--- src/rtl/pipe_stage_skid_if.sv ---
// Handshake bundle for pipe_stage_skid: upstream valid/ready/data, downstream
// valid/ready/data, hazard flush and occupancy.
interface pipe_stage_skid_if #(
    parameter int DATA_W = 115
);
    logic              FLUSH;
    logic              IN_VALID;
    logic              IN_READY;
    logic [DATA_W-1:0] IN_DATA;
    logic              OUT_VALID;
    logic              OUT_READY;
    logic [DATA_W-1:0] OUT_DATA;
    logic [1:0]        LEVEL;

    modport slave (
        input  FLUSH, IN_VALID, IN_DATA, OUT_READY,
        output IN_READY, OUT_VALID, OUT_DATA, LEVEL
    );

    modport master (
        output FLUSH, IN_VALID, IN_DATA, OUT_READY,
        input  IN_READY, OUT_VALID, OUT_DATA, LEVEL
    );
endinterface

--- src/rtl/pipe_stage_skid.sv ---
// Pipeline stage register with valid/ready handshake and flush.
// Define PIPE_SKID_EN to add a second (skid) entry and a registered IN_READY.
module pipe_stage_skid #(
    parameter int DATA_W = 115
) (
    input  logic              CLOCK,
    input  logic              RESET,
    pipe_stage_skid_if.slave  bus
);
    typedef enum logic [1:0] {
        EMPTY = 2'd0,
        BUSY  = 2'd1,
        FULL  = 2'd2
    } state_t;

    state_t            state_q, state_d;
    logic [DATA_W-1:0] main_q, main_d;
    logic              main_v_q, main_v_d;
    logic              in_ready, in_fire, out_fire;

`ifdef PIPE_SKID_EN
    logic [DATA_W-1:0] skid_q, skid_d;
    logic              skid_v_q, skid_v_d;
    logic              in_ready_q, in_ready_d;

    // Ready depends only on held state, so OUT_READY never reaches IN_READY.
    assign in_ready = in_ready_q;
`else
    assign in_ready = !main_v_q | bus.OUT_READY;
`endif

    assign in_fire  = bus.IN_VALID & in_ready;
    assign out_fire = main_v_q & bus.OUT_READY;

    always_comb begin
        state_d  = state_q;
        main_d   = main_q;
        main_v_d = main_v_q;
`ifdef PIPE_SKID_EN
        skid_d   = skid_q;
        skid_v_d = skid_v_q;
`endif
        if (bus.FLUSH) begin
            // Any input accepted this cycle is dropped along with held entries.
            state_d  = EMPTY;
            main_d   = '0;
            main_v_d = 1'b0;
`ifdef PIPE_SKID_EN
            skid_d   = '0;
            skid_v_d = 1'b0;
`endif
        end else begin
            case (state_q)
                EMPTY: begin
                    if (in_fire) begin
                        main_d   = bus.IN_DATA;
                        main_v_d = 1'b1;
                        state_d  = BUSY;
                    end
                end
                BUSY: begin
                    if (in_fire && out_fire) begin
                        main_d = bus.IN_DATA;
`ifdef PIPE_SKID_EN
                    end else if (in_fire) begin
                        skid_d   = bus.IN_DATA;
                        skid_v_d = 1'b1;
                        state_d  = FULL;
`endif
                    end else if (out_fire) begin
                        main_d   = '0;
                        main_v_d = 1'b0;
                        state_d  = EMPTY;
                    end
                end
`ifdef PIPE_SKID_EN
                FULL: begin
                    if (out_fire) begin
                        main_d   = skid_q;
                        skid_d   = '0;
                        skid_v_d = 1'b0;
                        state_d  = BUSY;
                    end
                end
`endif
                default: begin
                    state_d  = EMPTY;
                    main_d   = '0;
                    main_v_d = 1'b0;
                end
            endcase
        end
`ifdef PIPE_SKID_EN
        in_ready_d = (state_d != FULL);
`endif
    end

    always_ff @(posedge CLOCK or negedge RESET) begin
        if (!RESET) begin
            state_q    <= EMPTY;
            main_q     <= '0;
            main_v_q   <= 1'b0;
`ifdef PIPE_SKID_EN
            skid_q     <= '0;
            skid_v_q   <= 1'b0;
            in_ready_q <= 1'b1;
`endif
        end else begin
            state_q    <= state_d;
            main_q     <= main_d;
            main_v_q   <= main_v_d;
`ifdef PIPE_SKID_EN
            skid_q     <= skid_d;
            skid_v_q   <= skid_v_d;
            in_ready_q <= in_ready_d;
`endif
        end
    end

    assign bus.IN_READY  = in_ready;
    assign bus.OUT_VALID = main_v_q;
    // main_q is zeroed whenever it goes invalid, so bubbles carry no controls.
    assign bus.OUT_DATA  = main_q;
`ifdef PIPE_SKID_EN
    assign bus.LEVEL     = state_q;
`else
    assign bus.LEVEL     = {1'b0, state_q == BUSY};
`endif
endmodule

--- src/flat_wrapper.sv ---
// flat-port wrapper written by rule: the top's interface ports become plain ports
module pipe_stage_skid_flat 
#(
    parameter int DATA_W = 115
)
  (CLOCK, RESET, bus_FLUSH, bus_IN_VALID, bus_IN_DATA, bus_OUT_READY, bus_IN_READY, bus_OUT_VALID, bus_OUT_DATA, bus_LEVEL);
  pipe_stage_skid_if #(.DATA_W(DATA_W)) bus_i ();
  input  logic CLOCK;
  input  logic RESET;
  input wire logic [$bits(bus_i.FLUSH)-1:0] bus_FLUSH;
  input wire logic [$bits(bus_i.IN_VALID)-1:0] bus_IN_VALID;
  input wire logic [$bits(bus_i.IN_DATA)-1:0] bus_IN_DATA;
  input wire logic [$bits(bus_i.OUT_READY)-1:0] bus_OUT_READY;
  output wire logic [$bits(bus_i.IN_READY)-1:0] bus_IN_READY;
  output wire logic [$bits(bus_i.OUT_VALID)-1:0] bus_OUT_VALID;
  output wire logic [$bits(bus_i.OUT_DATA)-1:0] bus_OUT_DATA;
  output wire logic [$bits(bus_i.LEVEL)-1:0] bus_LEVEL;
  assign bus_i.FLUSH = bus_FLUSH;
  assign bus_i.IN_VALID = bus_IN_VALID;
  assign bus_i.IN_DATA = bus_IN_DATA;
  assign bus_i.OUT_READY = bus_OUT_READY;
  assign bus_IN_READY = bus_i.IN_READY;
  assign bus_OUT_VALID = bus_i.OUT_VALID;
  assign bus_OUT_DATA = bus_i.OUT_DATA;
  assign bus_LEVEL = bus_i.LEVEL;
  pipe_stage_skid #(.DATA_W(DATA_W)) u_core (.CLOCK(CLOCK), .RESET(RESET), .bus(bus_i));
endmodule
--- config.mk ---
export PLATFORM = asap7
export DESIGN_NAME = pipe_stage_skid_flat
export DESIGN_NICKNAME = d
export VERILOG_FILES = /design/src/rtl/pipe_stage_skid_if.sv /design/src/rtl/pipe_stage_skid.sv /design/src/flat_wrapper.sv
export SDC_FILE = /design/constraint.sdc
export NUM_CORES = 1
export LEC_CHECK = 0
export ABC_AREA = 1
export BUFFER_PORTS_ARGS = -buffer_cell BUFx2_ASAP7_75t_R
export CAP_MARGIN = 15
export CORE_MARGIN = 0.75
export CORE_UTILIZATION = 52
export CORNER = TC
export DETAILED_ROUTE_END_ITERATION = 10
export PLACE_DENSITY = 0.91
export SLEW_MARGIN = 10
export SYNTH_ARGS = -nofsm -noshare
export SYNTH_HDL_FRONTEND = slang
export SYNTH_SLANG_ARGS = --single-unit
--- constraint.sdc ---
# times in ps, capacitances in fF
create_clock -name CLOCK -period 340 [get_ports CLOCK]
set_input_delay 34 -clock CLOCK [delete_from_list [all_inputs] [get_ports CLOCK]]
set_output_delay 34 -clock CLOCK [all_outputs]
set_load 1 [all_outputs]
==> results of run 1 <==
## critical path, delay by kind of cell, from the launching register on
kind	cells	cell delay, ps
buffers and inverters	2	71
AO/OA/AOI/OAI	2	53
flip-flops	1	68
AND/OR/NAND/NOR	1	14
## cells in the mapped netlist
cell         number  area [um^2]
TIEHIx1           1       0.0437
NOR2x2            1        0.146
TIELOx1           1       0.0437
INVx3             1       0.0729
BUFx3            11        0.962
NAND2x1         115         10.1
NOR2x1            1       0.0875
DFFASRHQNx1     116         44.0
AOI21x1         117         13.6
OAI21x1         115         13.4
BUFx2            41         2.99
INVx1           118         5.16
## worst paths after layout
check	startpoint	end	slack (ps)	cells past startpoint
setup / recovery	u_core.state_q[0]$_DFFE_PN0P_	u_core.bus.OUT_DATA[24]$_DFFE_PN0P_	42	5
hold / removal	RESET	u_core.bus.OUT_DATA[105]$_DFFE_PN0P_	2	4
setup reg to reg	u_core.state_q[0]$_DFFE_PN0P_	u_core.bus.OUT_DATA[24]$_DFFE_PN0P_	42	5
hold reg to reg	u_core.bus.OUT_DATA[60]$_DFFE_PN0P_	u_core.bus.OUT_DATA[60]$_DFFE_PN0P_	67	3
max in group asynchronous	RESET	u_core.bus.OUT_DATA[31]$_DFFE_PN0P_	264	4
min in group CLOCK	bus_OUT_READY	u_core.bus.OUT_DATA[75]$_DFFE_PN0P_	4	4
## stage by stage
| stage | hold slack [ps] | cell area (um^2) | utilization |
|---|---|---|---|
| floorplan | 12.8 | 95.6 | - |
| global placement | 49.5 | 114 | 0.666 |
| detailed placement | 49.3 | 114 | 0.666 |
| CTS | -23.5 | 135 | 0.790 |
| global route | 1.99 | 136 | 0.798 |
| finish | 1.64 | 136 | 0.798 |
## what timing repair did
item | in CTS | in global routing
endpoints found under the hold margin | 148 | 11
setup buffers | 0 | 0
hold buffers | 217 | 19
setup endpoints to repair | 0 | 0
## layout make-up
cell class,count,area (um^2)
inverter,119,5.23
timing repair buffer,488,36.4
multi-input combinational,349,37.4
sequential,116,44.0
clock buffer,30,5.29
clock inverter,1,0.0729
tie,117,5.12
fill,648,34.5
tap,96,2.80
## power by group through the flow
stage | Combinational (mW) | Clock (mW) | Sequential [mW]
after floorplan | 0.126 | 0 | 0.296
after global placement | 0.194 | 0 | 0.296
after detailed placement | 0.196 | 0 | 0.297
after CTS | 0.238 | 0.471 | 0.291
after global routing | 0.260 | 0.485 | 0.293
final | 0.249 | 0.470 | 0.292
## flip-flops by register name (all words and copies together) (netlist names)
name,cells
u_core.bus.OUT_DATA,115
u_core.state_q,1
## kinds of logic after synthesis
| kind of cell | count (synthesis) | synth area share |
|---|---|---|
| AOI/OAI and AO/OA | 232 | 0.299 |
| buffers and inverters | 171 | 0.101 |
| and+or+nand+nor | 117 | 0.114 |
| DFF | 116 | 0.485 |
| other | 2 | 0.000966 |
## metal layers
metal / routed length [um] / part of all wire / track usage
M5: 122 / 0.047 / 0.0527
M4: 389 / 0.15 / 0.0609
M6: 0 / 0 / 0
M2: 718 / 0.28 / 0.300
M7: 0 / 0 / 0
M3: 1350 / 0.52 / 0.311
==> results.json, run 1 <==
{
  "status": "complete, no violations",
  "final_cell_mix": "475 x BUFx2, 118 x INVx1, 117 x AOI21x1",
  "wl_per_cell_um": 1.96,
  "io_buffers": 237,
  "cts.sinks": 116,
  "start_kind": "register",
  "dp.cells": 1049,
  "rsz0062_at_grt": "false",
  "criticalPathCategory": "reg -> reg",
  "syn_avg_cell_area_um2": 0.142,
  "clk_pin_slew_ps": 14,
  "fin_setup_tns_ps": 0,
  "first_global_vias": 8104,
  "combPwrFrac": 0.246,
  "cts_tree": "done",
  "synth_cell_type_count": 12,
  "yosysSeqAreaShare": 0.485,
  "synth_area_um2": 90.6,
  "critical_path_arrival_ps": 353,
  "grt_remaining_overflow": 0,
  "ant_nets": 0,
  "post-route-min-period_ps": 298,
  "setup_viol": 0,
  "root_buffer": "BUFx4",
  "p_clk_frac": 0.465,
  "fp.coreArea_um2": 171,
  "p_leak_nw": 96.5,
  "cp_cell_sequence": "INVx3 > NOR2x2 > BUFx6f > OAI21x1 > AOI21x1",
  "hp-class": "in -> async",
  "wl_um": 2580,
  "worst_pin_slew_ps": 250,
  "fin_total_pwr_mw": 1.01,
  "initial_utilization": 0.531,
  "ir_drop_mv": 3.41,
  "finalClockSkew_ps": 3.83,
  "clock_latency_ps": 81,
  "nets": 1328,
  "cts_buffers": 17,
  "synthToLayoutAreaGrowth_pct": 50.4,
  "max_cap_viol_count": 0,
  "vias_per_cell": 6.33,
  "max-slew-margin-rel": 0.218,
  "vias": 8328,
  "cts_resized": 0,
  "grt_util_all_layers": 0.148,
  "crit_slowest_cell": "DFFASRHQNx1",
  "crit_path_end_kind": "register",
  "final_common_cell": "BUFx2",
  "drc_errors": 0,
  "powerDensity_nw_per_um2": 7420,
  "ioPinCount": 239,
  "yosysWarnings": 1,
  "internal-power_mw": 0.698,
  "drt_first_pass_iters": 4,
  "critPathRequiredTime_ps": 394,
  "power_switching_mw": 0.313,
  "p_seq_frac": 0.289,
  "n_antenna_cell": 0,
  "cts_buffer_depth": 2,
  "dp_hpwl_um": 1420,
  "die_w_um": 14.7,
  "drive_above_1_share": 0.427,
  "maxSlewViolCount": 0,
  "final_hold_viol_count": 0,
  "drtIter0Drc": 188,
  "cp_max_fo": 82,
  "period_share": 0.878,
  "grt_max_degree": 83,
  "final_cell_count_no_fill": 1316,
  "num_rows": 48,
  "max_freq_mhz": 3350,
  "grt_pass1_wl_um": 4000,
  "fp.dieArea_um2": 216,
  "synth-seq-cells": 116,
  "slowest_delay_ps": 68,
  "die_h_um": 14.7,
  "netlist_instances": 638,
  "fin_ws_ps": 41.6,
  "gp_congestion": 0.590,
  "cts.htree.levels": 4,
  "swShare": 0.309,
  "pre_cts_slack_ps": 84.6
}
No activity file was read; power rests on OpenSTA's default activity.
==> run 2, diff against run 1 <==
--- a/config.mk
+++ b/config.mk
@@ -5,14 +5,13 @@
 export SDC_FILE = /design/constraint.sdc
 export NUM_CORES = 1
 export LEC_CHECK = 0
-export ABC_AREA = 1
 export BUFFER_PORTS_ARGS = -buffer_cell BUFx2_ASAP7_75t_R
 export CAP_MARGIN = 15
 export CORE_MARGIN = 0.75
 export CORE_UTILIZATION = 52
 export CORNER = TC
 export DETAILED_ROUTE_END_ITERATION = 10
-export PLACE_DENSITY = 0.91
+export PLACE_DENSITY = 0.89
 export SLEW_MARGIN = 10
 export SYNTH_ARGS = -nofsm -noshare
 export SYNTH_HDL_FRONTEND = slang
==> run 2 against run 1 <==
The flow now finishes with violations (hold timing). Synthesized cell count is 22% higher. Largest cell class is now multi-input gates. Sequential power increased by 16%. First-iteration DRC count grew 140%. Clock skew rose by 0.25 ps.
==> results.json, run 2 <==
{
  "synth-main-ff-cell": "DFFASRHQNx1",
  "syn_avg_cell_area_um2": 0.139,
  "fin_util": 0.690,
  "register_area_um2": 44.0,
  "cts_buffers": 17,
  "worst_pin_slew_ps": 263,
  "synth-seq-cells": 116,
  "multi_input_area_um2": 51.7,
  "synthToLayoutAreaGrowth_pct": 31.4,
  "cts.sinks": 116,
  "first_global_vias": 8502,
  "max-slew-margin-rel": 0.177,
  "clock_latency_ps": 81,
  "n_antenna_cell": 0,
  "drive_above_1_share": 0.518,
  "powerDensity_nw_per_um2": 7710,
  "start_kind": "register",
  "final_common_cell": "BUFx2",
  "rsz0062_at_grt": "false",
  "yosysTopAreaCellShare": 0.408,
  "whs_ps": -2.77,
  "synth.top_cells.by_count": "117 x INVx1, 116 x DFFASRHQNx1, 116 x NOR2x1",
  "rrSetupSlack_ps": 45,
  "vias": 9584,
  "power_switching_mw": 0.342,
  "synth_area_um2": 108,
  "rr_startpoint": "u_core.state_q[0]$_DFFE_PN0P_",
  "die_w_um": 15.9,
  "reg2regPathDepth": 4,
  "grt_util_all_layers": 0.122,
  "grt_pass1_wl_um": 4040,
  "wl_per_cell_um": 2.01,
  "final_hold_viol_count": 4,
  "synth_cell_type_count": 19,
  "drt_first_pass_iters": 4,
  "cp_max_fo": 49,
  "cts.htree.levels": 4,
  "drc_errors": 0,
  "reg2reg_to": "u_core.bus.OUT_DATA[34]$_DFFE_PN0P_",
  "criticalPathCategory": "reg -> out",
  "root_buffer": "BUFx4",
  "period_share": 0.950,
  "grt_max_degree": 117,
  "fin_total_pwr_mw": 1.09,
  "clk_pin_slew_ps": 14,
  "violations": "hold timing",
  "cts_resized": 0,
  "netlist_instances": 777,
  "max_freq_mhz": 3100,
  "io_buffers": 237,
  "nets": 1318,
  "drtIter0Drc": 448,
  "status": "finished with violations",
  "yosysSeqAreaShare": 0.408,
  "finalClockSkew_ps": 4.08,
  "post-route-min-period_ps": 323,
  "hp-class": "in -> async",
  "initial_utilization": 0.525,
  "ant_nets": 0,
  "crit_path_end_kind": "output port",
  "fp.dieArea_um2": 253,
  "dp_hpwl_um": 1660,
  "critPathRequiredTime_ps": 306,
  "swShare": 0.313,
  "synth.most_common_cell": "INVx1",
  "maxSlewViolCount": 0,
  "p_seq_frac": 0.310,
  "final_cell_mix": "345 x BUFx2, 117 x INVx1, 116 x NOR2x1, 116 x DFFASRHQNx1, 116 x TIEHIx1",
  "num_rows": 53,
  "cts_tree": "done",
  "cp_cell_sequence": "BUFx3 > BUFx6f > INVx1 > BUFx2",
  "ys_top_cells_by_area": "DFFASRHQNx1 41%, AO222x2 18%, NOR2x1 9.4%",
  "crit_slowest_cell": "DFFASRHQNx1",
  "setup_viol": 0,
  "critical_path_arrival_ps": 289,
  "slowest_delay_ps": 63,
  "wl_um": 2650,
  "yosys.area.top_type": "DFFASRHQNx1",
  "max_cap_viol_count": 0,
  "cts_buffer_depth": 2,
  "p_clk_frac": 0.416,
  "fp.coreArea_um2": 206,
  "gp_congestion": 0.565,
  "internal-power_mw": 0.751,
  "combPwrFrac": 0.273,
  "grt_remaining_overflow": 0,
  "ir_drop_mv": 3.53,
  "design_area_um2": 142,
  "largest_reg_flops": 115,
  "ioPinCount": 239,
  "synthArstFlopShare": 1.00,
  "postPlaceCellArea_um2": 129,
  "fillers": 979,
  "yosysWarnings": 1,
  "p_leak_nw": 104,
  "die_h_um": 15.9,
  "fin_setup_tns_ps": 0,
  "vias_per_cell": 7.28
}
-- run 2: changes by cell type in the layout (fill, tap and decap cells not counted), moves of 4 or more --
| cell | before | now |
|---|---|---|
| NAND2x1 | 115 | 0 |
| OAI21x1 | 115 | 0 |
| NOR2x1 | 1 | 116 |
| INVx4 | 0 | 4 |
| BUFx8 | 7 | 3 |
| BUFx2 | 475 | 345 |
| AOI21x1 | 117 | 0 |
| AND2x4 | 0 | 19 |
| AO21x1 | 0 | 115 |
| AND2x2 | 0 | 97 |
| AO222x2 | 0 | 114 |
-- run 2: how the worst max path moves through the flow --
| stage | to | cells after the start | from | slack (ps) |
|---|---|---|---|---|
| after floorplan | bus_LEVEL[0] | 5 | u_core.state_q[0]$_DFFE_PN0P_ | 126 |
| after global placement | u_core.bus.OUT_DATA[78]$_DFFE_PN0P_ | 5 | bus_IN_VALID | 74 |
| after detailed placement | u_core.bus.OUT_DATA[1]$_DFFE_PN0P_ | 5 | bus_IN_VALID | 70 |
| after CTS | bus_OUT_VALID | 4 | u_core.state_q[0]$_DFFE_PN0P_ | 17 |
| after global routing | bus_OUT_VALID | 4 | u_core.state_q[0]$_DFFE_PN0P_ | 5 |
| final | bus_OUT_VALID | 4 | u_core.state_q[0]$_DFFE_PN0P_ | 17 |
-- run 2: layout make-up --
class,instances,area share
Timing Repair Buffer,363,0.194
Clock inverter,6,0.00339
Sequential cell,116,0.310
Inverter,119,0.0371
Tie cell,117,0.0361
Clock buffer,25,0.0328
Tap cell,106,0.0218
Multi-Input combinational cell,464,0.365
-- run 2: power groups by stage --
stage                     registers (mW)  logic, mW  clock network [mW]
after floorplan                    0.341      0.199                   0
after detailed placement           0.343      0.275                   0
final                              0.339      0.299               0.455
after CTS                          0.339      0.285               0.459
after global placement             0.344      0.272                   0
after global routing               0.341      0.313               0.473
-- run 2: kinds of logic (layout without fill, tap and decap cells) --
| kind of cell | after synthesis | count (layout) | share of synthesized area |
|---|---|---|---|
| AND/OR/NAND/NOR | 233 | 233 | 0.199 |
| other | 2 | 117 | 0.000811 |
| AO/OA/AOI/OAI | 231 | 231 | 0.280 |
| buffers and inverters | 195 | 513 | 0.112 |
| flip-flops | 116 | 116 | 0.408 |
-- run 2: metal layers --
metal  global-route usage  wire length, um  vias up
M1                      -                -     3445
M2                  0.295              877     5045
M3                  0.231             1260      960
M4                 0.0421              424      134
M5                 0.0342               87        0
M6                      0                0        0
M7                      0                0        -
-- run 2: through the flow --
| stage | worst slack, ps | std cells |
|---|---|---|
| 2_1_floorplan | 126 | 892 |
| 3_5_place_dp | 69.6 | 1177 |
| 3_3_place_gp | 73.6 | 1177 |
| 5_1_grt | 4.87 | 1316 |
| 4_1_cts | 16.8 | 1256 |
| 6_report | 17.1 | 1316 |
-- run 2: repair_timing --
action,4_1_cts,5_1_grt
hold endpoints to repair,159,60
hold buffers,48,60
setup buffers,0,0
-- run 2: worst max-delay path, delay by kind of cell, from the launching register on --
kind	cells	cell delay [ps]
buffers and inverters	4	128
DFF	1	63
==> run 3, diff against run 2 <==
--- a/config.mk
+++ b/config.mk
@@ -7,11 +7,13 @@
 export LEC_CHECK = 0
 export BUFFER_PORTS_ARGS = -buffer_cell BUFx2_ASAP7_75t_R
 export CAP_MARGIN = 15
+export CELL_PAD_IN_SITES_DETAIL_PLACEMENT = 2
+export CELL_PAD_IN_SITES_GLOBAL_PLACEMENT = 2
 export CORE_MARGIN = 0.75
-export CORE_UTILIZATION = 52
+export CORE_UTILIZATION = 37
 export CORNER = TC
 export DETAILED_ROUTE_END_ITERATION = 10
-export PLACE_DENSITY = 0.89
+export PLACE_DENSITY = 0.95
 export SLEW_MARGIN = 10
 export SYNTH_ARGS = -nofsm -noshare
 export SYNTH_HDL_FRONTEND = slang
==> run 3 against run 2 <==
The flow now finishes without violations. Clock-buffer cell count is 5 lower. Sequential power about the same. Fmax shrank 2.4%.
==> results.json, run 3 (synthesis results as in run 2) <==
{
  "status": "complete, no violations",
  "postPlaceCellArea_um2": 129,
  "wl_per_cell_um": 2.79,
  "n_antenna_cell": 0,
  "design_area_um2": 143,
  "num_rows": 63,
  "critPathRequiredTime_ps": 403,
  "drt_first_pass_iters": 4,
  "internal-power_mw": 0.728,
  "ant_nets": 0,
  "final_common_cell": "BUFx2",
  "combPwrFrac": 0.280,
  "die_h_um": 18.6,
  "final_cell_mix": "355 x BUFx2, 117 x INVx1, 116 x NOR2x1, 116 x DFFASRHQNx1, 116 x TIEHIx1",
  "final_hold_viol_count": 0,
  "post-route-min-period_ps": 331,
  "p_seq_frac": 0.304,
  "grt_util_all_layers": 0.124,
  "fin_total_pwr_mw": 1.12,
  "power_switching_mw": 0.391,
  "synthToLayoutAreaGrowth_pct": 32.6,
  "largest_reg_flops": 115,
  "vias": 9999,
  "die_w_um": 18.6,
  "criticalPathCategory": "reg -> reg",
  "cp_max_fo": 90,
  "cts.sinks": 116,
  "fp.coreArea_um2": 290,
  "finalClockSkew_ps": 3.85,
  "wl_um": 3760,
  "initial_utilization": 0.372,
  "reg2regPathDepth": 4,
  "grt_pass1_wl_um": 5430,
  "period_share": 0.973,
  "start_kind": "register",
  "cts.htree.levels": 4,
  "gp_congestion": 0.531,
  "p_clk_frac": 0.415,
  "dp.cells": 1195,
  "hp-class": "in -> async",
  "cts_buffers": 17,
  "cts_setup_buffers": 0,
  "max-slew-margin-rel": 0.263,
  "ioPinCount": 239,
  "grt_max_degree": 115,
  "critical_path_arrival_ps": 393,
  "grt_remaining_overflow": 0,
  "max_cap_viol_count": 0,
  "powerDensity_nw_per_um2": 7820,
  "p_leak_nw": 105,
  "max_freq_mhz": 3020,
  "drive_above_1_share": 0.523,
  "fp.dieArea_um2": 345,
  "io_buffers": 237,
  "cts_buffer_depth": 2,
  "ir_drop_mv": 2.60,
  "drc_errors": 0,
  "nets": 1328,
  "crit_path_end_kind": "register",
  "root_buffer": "BUFx4",
  "final_cell_count_no_fill": 1347,
  "fin_util": 0.493,
  "dp_hpwl_um": 2080,
  "worst_pin_slew_ps": 236,
  "setup_viol": 0,
  "clk_pin_slew_ps": 15,
  "maxSlewViolCount": 0,
  "vias_per_cell": 7.42,
  "clock_latency_ps": 82,
  "cts_tree": "done",
  "first_global_vias": 9543,
  "drtIter0Drc": 298,
  "swShare": 0.349
}
## run 3: cell type report
cell class / count / area, um^2
clock buffer: 20 / 3.95
fill: 1992 / 147
sequential: 116 / 44.0
inverter: 119 / 5.26
multi-input combinational: 464 / 51.7
tap: 126 / 3.67
clock inverter: 12 / 1.17
tie: 117 / 5.12
timing repair buffer: 373 / 28.2
## run 3: metrics by stage
stage	hold WS [ps]	setup TNS (ps)	worst slack, ps
2_1_floorplan	12.8	0	126
3_3_place_gp	54.4	0	66.0
4_1_cts	0.0113	0	1.96
3_5_place_dp	55.2	0	68.3
5_1_grt	1.49	-1.64	-1.64
6_report	4.86	0	9.30
## run 3: final timing paths
kind,from,slack [ps],end
hold / removal,RESET,5,u_core.bus.OUT_DATA[100]$_DFFE_PN0P_
hold reg to reg,u_core.bus.OUT_DATA[79]$_DFFE_PN0P_,81,u_core.bus.OUT_DATA[79]$_DFFE_PN0P_
setup reg to reg,u_core.state_q[0]$_DFFE_PN0P_,9,u_core.bus.OUT_DATA[104]$_DFFE_PN0P_
max in group asynchronous,RESET,257,u_core.bus.OUT_DATA[87]$_DFFE_PN0P_
setup / recovery,u_core.state_q[0]$_DFFE_PN0P_,9,u_core.bus.OUT_DATA[104]$_DFFE_PN0P_
min in group CLOCK,bus_IN_DATA[7],6,u_core.bus.OUT_DATA[7]$_DFFE_PN0P_
## run 3: power by group through the flow
stage / sequential [mW] / clock (mW) / combinational (mW)
after CTS: 0.339 / 0.467 / 0.301
after global placement: 0.344 / 0 / 0.277
final: 0.341 / 0.465 / 0.314
after detailed placement: 0.344 / 0 / 0.282
after global routing: 0.342 / 0.482 / 0.328
after floorplan: 0.341 / 0 / 0.199
## run 3: layer usage
metal,routed length [um],up-vias,track usage
M4,356,136,0.0396
M5,103,0,0.0253
M2,1280,5632,0.269
M1,-,3466,-
M3,2010,765,0.269
M6,0,0,0
M7,0,-,0
## run 3: worst max-delay path: stages (launching register included)
cell and delay, ps:
DFFASRHQNx1 75, BUFx12f 45, BUFx6f 70, NOR2x1 21
AO222x2 33
## run 3: repair_timing
item,4_1_cts,5_1_grt
hold buffers,95,25
endpoints found under the hold margin,124,25
resized for setup,0,1
endpoints found under the setup margin,0,1
